File: config.mk
export PLATFORM = asap7
export DESIGN_NAME = race_arbiter_array
export DESIGN_NICKNAME = d
export VERILOG_FILES = /design/src/rtl/race_arbiter_array.sv
export SDC_FILE = /design/constraint.sdc
export NUM_CORES = 1
export LEC_CHECK = 0
export BUFFER_PORTS_ARGS = -buffer_cell BUFx2_ASAP7_75t_R
export CAP_MARGIN = 20
export CORE_UTILIZATION = 25
export CORNER = WC
export CTS_CLUSTER_DIAMETER = 30
export DETAILED_ROUTE_END_ITERATION = 16
export GPL_TIMING_DRIVEN = 1
export PLACE_DENSITY = 0.51
export SLEW_MARGIN = 20
export SYNTH_ARGS = -nofsm -noshare
export SYNTH_HDL_FRONTEND = slang
export SYNTH_SLANG_ARGS = --single-unit
File: constraint.sdc
# times in ps, capacitances in fF
create_clock -name clk -period 1310 [get_ports clk]
set_clock_uncertainty 10 [all_clocks]
set_input_delay 393 -clock clk [delete_from_list [all_inputs] [get_ports clk]]
set_output_delay 393 -clock clk [all_outputs]
set_load 2 [all_outputs]
File: src/rtl/race_arbiter_array.sv
`timescale 1ns/1ps
// race_arbiter_array: resolves N_CH fin1/fin2 race pairs in parallel and
// returns a per-channel winner word over a start/valid/ack handshake.
// Ports:
//   clk, reset_n            clock, asynchronous active-low reset
//   start, timeout_cycles   arm request (sampled in IDLE) and race-window length
//   fin1, fin2              per-channel path finishes, asynchronous to clk
//   resp_ack                controller accepts the response (sampled in DONE)
//   busy, armed, resp_valid FSM status (ARM/RACE/DONE, RACE, DONE)
//   resp, tie, undecided    per-channel winner, same-cycle tie, no-finish flags
//   arm_fail                fins did not all settle low during ARM
module race_arbiter_array #(
    parameter int unsigned N_CH        = 8,
    parameter int unsigned TIMEOUT_W   = 8,
    parameter int unsigned SYNC_STAGES = 2
) (
    input  logic                 clk,
    input  logic                 reset_n,
    input  logic                 start,
    input  logic [TIMEOUT_W-1:0] timeout_cycles,
    input  logic [N_CH-1:0]      fin1,
    input  logic [N_CH-1:0]      fin2,
    input  logic                 resp_ack,
    output logic                 busy,
    output logic                 armed,
    output logic                 resp_valid,
    output logic [N_CH-1:0]      resp,
    output logic [N_CH-1:0]      tie,
    output logic [N_CH-1:0]      undecided,
    output logic                 arm_fail
);

    typedef enum logic [1:0] {
        S_IDLE = 2'd0,
        S_ARM  = 2'd1,
        S_RACE = 2'd2,
        S_DONE = 2'd3
    } state_t;

    state_t state;
    state_t state_nx;

    logic [SYNC_STAGES-1:0][N_CH-1:0] sync1;
    logic [SYNC_STAGES-1:0][N_CH-1:0] sync2;
    logic [N_CH-1:0]      s1;
    logic [N_CH-1:0]      s2;

    logic [TIMEOUT_W-1:0] cnt;
    logic [TIMEOUT_W-1:0] t_q;
    logic [TIMEOUT_W-1:0] t_cap;
    logic [N_CH-1:0]      decided;
    logic [N_CH-1:0]      win1;
    logic [N_CH-1:0]      decided_nx;
    logic                 all_dec;
    logic                 fins_low;
    logic                 cnt_end;

    logic                 busy_d;
    logic                 armed_d;
    logic                 resp_valid_d;

    // Fin synchronisers; the last stage feeds every decision.
    always_ff @(posedge clk or negedge reset_n) begin
        if (!reset_n) begin
            sync1 <= '0;
            sync2 <= '0;
        end else begin
            sync1 <= {sync1[SYNC_STAGES-2:0], fin1};
            sync2 <= {sync2[SYNC_STAGES-2:0], fin2};
        end
    end

    assign s1 = sync1[SYNC_STAGES-1];
    assign s2 = sync2[SYNC_STAGES-1];

    // Per-channel decision terms for the current RACE cycle.
    always_comb begin
        t_cap      = (timeout_cycles == '0) ? TIMEOUT_W'(1) : timeout_cycles;
        win1       = ~decided & s1;
        decided_nx = decided | (s1 | s2);
        all_dec    = &decided_nx;
        fins_low   = ~(|s1) && ~(|s2);
        cnt_end    = (cnt == (t_q - TIMEOUT_W'(1)));
    end

    // State register.
    always_ff @(posedge clk or negedge reset_n) begin
        if (!reset_n) begin
            state <= S_IDLE;
        end else begin
            state <= state_nx;
        end
    end

    // Next-state logic.
    always_comb begin
        state_nx = state;
        case (state)
            S_IDLE: if (start) state_nx = S_ARM;
            S_ARM: begin
                if (fins_low)     state_nx = S_RACE;
                else if (cnt_end) state_nx = S_DONE;
            end
            S_RACE: if (all_dec || cnt_end) state_nx = S_DONE;
            S_DONE: if (resp_ack) state_nx = S_IDLE;
            default: state_nx = S_IDLE;
        endcase
    end

    // Status outputs decoded from the upcoming state so the registered
    // copies line up with the state register.
    always_comb begin
        busy_d       = (state_nx != S_IDLE);
        armed_d      = (state_nx == S_RACE);
        resp_valid_d = (state_nx == S_DONE);
    end

    always_ff @(posedge clk or negedge reset_n) begin
        if (!reset_n) begin
            busy       <= 1'b0;
            armed      <= 1'b0;
            resp_valid <= 1'b0;
        end else begin
            busy       <= busy_d;
            armed      <= armed_d;
            resp_valid <= resp_valid_d;
        end
    end

    // Window counter and response datapath.
    always_ff @(posedge clk or negedge reset_n) begin
        if (!reset_n) begin
            cnt       <= '0;
            t_q       <= '0;
            decided   <= '0;
            resp      <= '0;
            tie       <= '0;
            undecided <= '0;
            arm_fail  <= 1'b0;
        end else begin
            case (state)
                S_IDLE: begin
                    if (start) begin
                        t_q       <= t_cap;
                        cnt       <= '0;
                        decided   <= '0;
                        resp      <= '0;
                        tie       <= '0;
                        undecided <= '0;
                        arm_fail  <= 1'b0;
                    end
                end
                S_ARM: begin
                    if (fins_low) begin
                        cnt <= '0;
                    end else if (cnt_end) begin
                        arm_fail  <= 1'b1;
                        resp      <= '1;
                        undecided <= '1;
                    end else begin
                        cnt <= cnt + TIMEOUT_W'(1);
                    end
                end
                S_RACE: begin
                    decided <= decided_nx;
                    tie     <= tie | (win1 & s2);
                    if (cnt_end) begin
                        // Default-to-1 winner for channels still open at timeout.
                        resp      <= resp | win1 | ~decided_nx;
                        undecided <= ~decided_nx;
                    end else begin
                        resp <= resp | win1;
                        cnt  <= cnt + TIMEOUT_W'(1);
                    end
                end
                default: ;
            endcase
        end
    end

endmodule

======== Word level (Yosys, flattened, before mapping) ========
Index checks and enable logic that the tools add are counted.
word-level totals
  register bits ........................... 86
operators by class
  add/sub/neg operators ................... 2
  equality and inequality tests ........... 10
  mux-type cells .......................... 23
  bitwise logic cells ..................... 11
  reductions and logical operators ........ 17
operator list
  operator                                                             count
  8-bit case mux with 3 select lines                                   3
  8-bit two-way mux                                                    8
  8-bit OR                                                             5
  8-bit case mux with 2 select lines                                   2
  8-bit bitwise AND                                                    2
  8-bit NOT                                                            2
  8-bit OR reduction                                                   2
  2-bit two-way mux                                                    5
  8-bit by 1-bit adder with 8-bit output (second input constant)       1
  2-bit == test (second input constant)                                4
  8-bit == test                                                        1
  8-bit zero test                                                      1
  2-bit inequality test (second input constant)                        4
  2-bit case mux with 4 select lines                                   1
  4-bit AND reduction                                                  2
  8-bit AND reduction                                                  1
  8-bit by 1-bit subtractor with 8-bit output (second input constant)  1
  2-bit AND reduction                                                  3
  2-bit nonzero test                                                   3
  5-bit AND reduction                                                  1
  1-bit two-way mux                                                    3
  3-bit nonzero test                                                   1
  2-bit by 1-bit == test with 1-bit output (second input constant)     1
  2-bit zero test                                                      1
  other kinds (4)                                                      5

======== Depth between registers and ports, before layout ========
  depth after elaboration ................. 7
  gate-level depth with buffers ........... 9
  depth with buffers taken out ............ 7

======== Worst setup path after synthesis ========
Ideal clock, no wire load.
  path kind ............................... input-to-reg
  start point ............................. in start
  end point ............................... reg armed
  data arrival time ....................... 617.0 ps
  data required time ...................... 1264.3 ps
  path slack .............................. 647.3 ps
  stages on the path ...................... 6
  buffers on the path ..................... 2
  cell sequence ........................... OA21x2 -> BUFx2 -> AND2x2 -> AO221x1 -> BUFx2 -> NOR2x1
on the way
  cells in the longest elaborated chain, start to end .. 3
RTL lines
  item                                line  text
  from (decl)                         19    input logic start,
  2-bit two-way mux                   99    S_IDLE: if (start) state_nx = S_ARM;
  2-bit case mux with 4 select lines  98    case (state)
  named net state_nx[0]               41    state_t state_nx;
  2-bit == test                       114   armed_d = (state_nx == S_RACE);
  named net armed_d                   59    logic armed_d;
  to (signal assigned)                125   armed <= armed_d;
  to (decl)                           25    output logic armed,
The timed path passes the listed nets, and every way through them passes these cells.
A chain may end at the register's enable or synchronous reset.

======== Worst setup path in the final report ========
  start point ............................. reg resp[1]
  end point ............................... out resp[1]
RTL lines
  item                    line  text
  from (decl)             27    output logic [N_CH-1:0] resp,
  from (signal assigned)  169   resp <= resp | win1 | ~decided_nx;
  from (signal assigned)  172   resp <= resp | win1;
No word-level cell between the ends.

==> impl_metrics.csv <==
group,metric,value,unit
synth,synth_area,59.88,um^2
global_routing,grt_overflow,0,
placement,place_congestion,0.5682,
synth,synth_seq_cells,86,
clock_tree,cts-root-buf,"BUFx4",
clock_tree,h-tree-depth,3,
synth,synth_area_per_cell,0.1593,um^2
final_layout,area_growth,19.63,%
routing,routed-via-count,3975,
placement,dp_cells,614,
clock_tree,cts_tree,"done",
final_layout,multiInputGateArea,22.48,um^2
setup_path,critPathKind,"reg2out",
clock_tree,ctsHoldBuffers,0,
min_path,hold_depth,1,
floorplan,die_h,17.48,um
setup_path,crit_path_top_delay_cell,"DFFASRHQNx1",
floorplan,die_w,17.48,um
setup_path,cp-end-kind,"output port",
setup_path,cpPeakStageDelay,123,ps
clock_tree,cts_sinks,86,
synth,synth_fa_ha_area_frac,0,
power_and_ir_drop,p_leak,652.0,nW
setup_path,arrival,280,ps
synth,yosysSeqAreaShare,0.5444,
synth,synthCells,376,
setup_path,ff2ff_path_depth,6,
sta,tns,0,ps
synth,synth-xor-area-share,0.02946,
sta,period_needed,683.1,ps
power_and_ir_drop,total_power,0.2279,mW
setup_path,crit_family,"flip-flops",
routing,ant_nets,0,
power_and_ir_drop,vdd_drop_max,0.7029,mV
power_and_ir_drop,p_per_area,3182,mW/mm^2
routing,drc,0,
sta,worst_slew_pin_slew,209.9,ps
setup_path,required,907,ps
min_path,hp-class,"reg2reg",
global_routing,grt_max_degree,53,
sta,hold_violations,0,
synth,synth_compound_area_frac,0.1843,
sta,post-route-period-util,0.5215,
routing,drt_iter0_markers,114,
setup_path,worstPathMaxFanout,3,
final_layout,layout.cells.non_filler,632,
floorplan,start_util,0.2519,
placement,hpwl,901.8,um
final_layout,fin_area,71.63,um^2
routing,wl_per_cell,1.949,um
sta,grt_setup_unrepaired,"no",
synth,yosys.area_share.simple,0.1617,
status,status,"completed",
global_routing,grt_pass1_vias,3776,
final_layout,seq_area,32.60,um^2
routing,drt-pass1-iter-count,4,
routing,wl,1232,um
routing,vias_per_cell,6.290,
setup_path,path_cells,"INVx1 > BUFx2",
placement,placed_cell_area,69.62,um^2
synth,synth_comb_area_leader,"compound AO/OA/AOI/OAI gates",
sta,setup_viol,0,
final_layout,drive_gt1_frac,0.2587,
sta,slew_headroom,0.3440,
final_layout,final_cell_mix,"DFFASRHQNx1 (86), TIEHIx1 (86), INVx1 (73)",
clock_tree,clk_pin_slew,41,ps
clock_tree,cts_setup_buffers,0,
setup_path,crit_cells,2,
placement,port_buffers,55,
setup_path,crit_path_start_kind,"register",
clock_tree,clock_latency,96,ps
clock_tree,cts_buffers,9,
sta,worst_slack,626.9,ps
global_routing,track_usage,0.05007,
global_routing,grt_first_pass_wirelength,1911,um
sta,max_freq,1464,MHz
final_layout,diodes,0,
clock_tree,postCtsResizedCells,0,
floorplan,dieArea,305.4,um^2
placement,dp_slack,561.7,ps
synth,ys_types,34,
setup_path,crit_buf_inv,2,
flow_run,maxCapViolCount,0,
final_layout,nFillCells,1115,
synth,synth-warning-count,1,
clock_tree,clockBufferDepth,2,
floorplan,core_area,237.7,um^2
floorplan,ios,56,
final_layout,nets,541,
floorplan,rows,57,
sta,final_max_slew_viol_count,0,
## registers in the layout (all words and copies together), names as in the netlist
name / flops
cnt: 8
decided: 8
resp: 8
s1: 8
s2: 8
sync1: 8
sync2: 8
t_q: 8
tie: 8
undecided: 8
state: 2
arm_fail: 1
armed: 1
busy: 1
resp_valid: 1
## report_power, final
| part | total [mW] | switching, mW | internal [mW] |
|---|---|---|---|
| Clock | 0.0371 | 0.0210 | 0.0161 |
| Combinational | 0.102 | 0.0530 | 0.0486 |
| Sequential | 0.0888 | 0.0179 | 0.0707 |
| Total | 0.228 | 0.0919 | 0.135 |
## cell usage after synthesis (all sizes together)
master      n  area [um^2]
OR2         6       0.5249
OA211      15        1.750
AOI211      3       0.5249
OAI22       6       0.8748
INV        73        3.193
NAND3       6       0.9623
AO31        2       0.4666
XOR2        6       0.9623
OR4        18        1.852
AO32        1       0.1166
OAI21       6       0.6998
AND3       12        1.064
XNOR2       5       0.8019
NOR3        1       0.1604
BUF        19        1.560
OA31        1       0.2187
AND4       11        1.123
AOI22      14        2.041
NOR2       10       0.8748
OR3         9       0.7873
AND2       12        1.050
AND5        5       0.7582
AOI21      11        1.283
DFFASRHQN  86        32.60
OA21        8       0.8165
TIEHI       1      0.04374
AO21       19        1.662
NAND2       6       0.5249
AO221       4       0.5832
## cells by family (layout without fill, tap and decap cells)
kind of cell / count (synthesis) / after routing
xor+xnor: 11 / 11
other cells: 1 / 86
buf+inv: 92 / 149
flops: 86 / 86
compound gates: 90 / 90
simple gates: 96 / 96
## path summary, 6_finish.rpt
| path | startpoint | to | slack, ps |
|---|---|---|---|
| worst max-delay path | resp[1] | resp[1] | 627 |
| worst min-delay path | sync1[4] | s1[4] | 53 |
| worst max register to register | t_q[2] | undecided[6] | 682 |
| worst min register to register | sync1[4] | s1[4] | 53 |
| max in group asynchronous | reset_n | s2[4] | 766 |
| min in group asynchronous | reset_n | sync1[0] | 320 |
## final cells by class
type,count,share of cell area
Multi-Input combinational cell,197,0.3139
Clock buffer,12,0.01913
Sequential cell,86,0.4551
Timing Repair Buffer,60,0.06351
Inverter,73,0.04458
Clock inverter,4,0.004885
Tap cell,114,0.04641
Tie cell,86,0.05251
## per-layer routing
| layer | GRT usage | routed length (um) | part of all wire |
|---|---|---|---|
| M2 | 0.1094 | 480 | 0.39 |
| M3 | 0.1029 | 626 | 0.51 |
| M4 | 0.01558 | 84 | 0.068 |
| M5 | 0.01680 | 41 | 0.033 |
| M6 | 0 | 0 | 0 |
| M7 | 0 | 0 | 0 |
## per-stage QoR
| step | hold slack (ps) | util |
|---|---|---|
| after CTS | 53.19 | 0.3001 |
| final | 52.84 | 0.3014 |
| after global routing | 54.57 | 0.3014 |
| after global placement | 57.74 | 0.2929 |
| after detailed placement | 57.78 | 0.2929 |
| after floorplan | 57.23 | - |
Power figures use the tool's default switching activity.
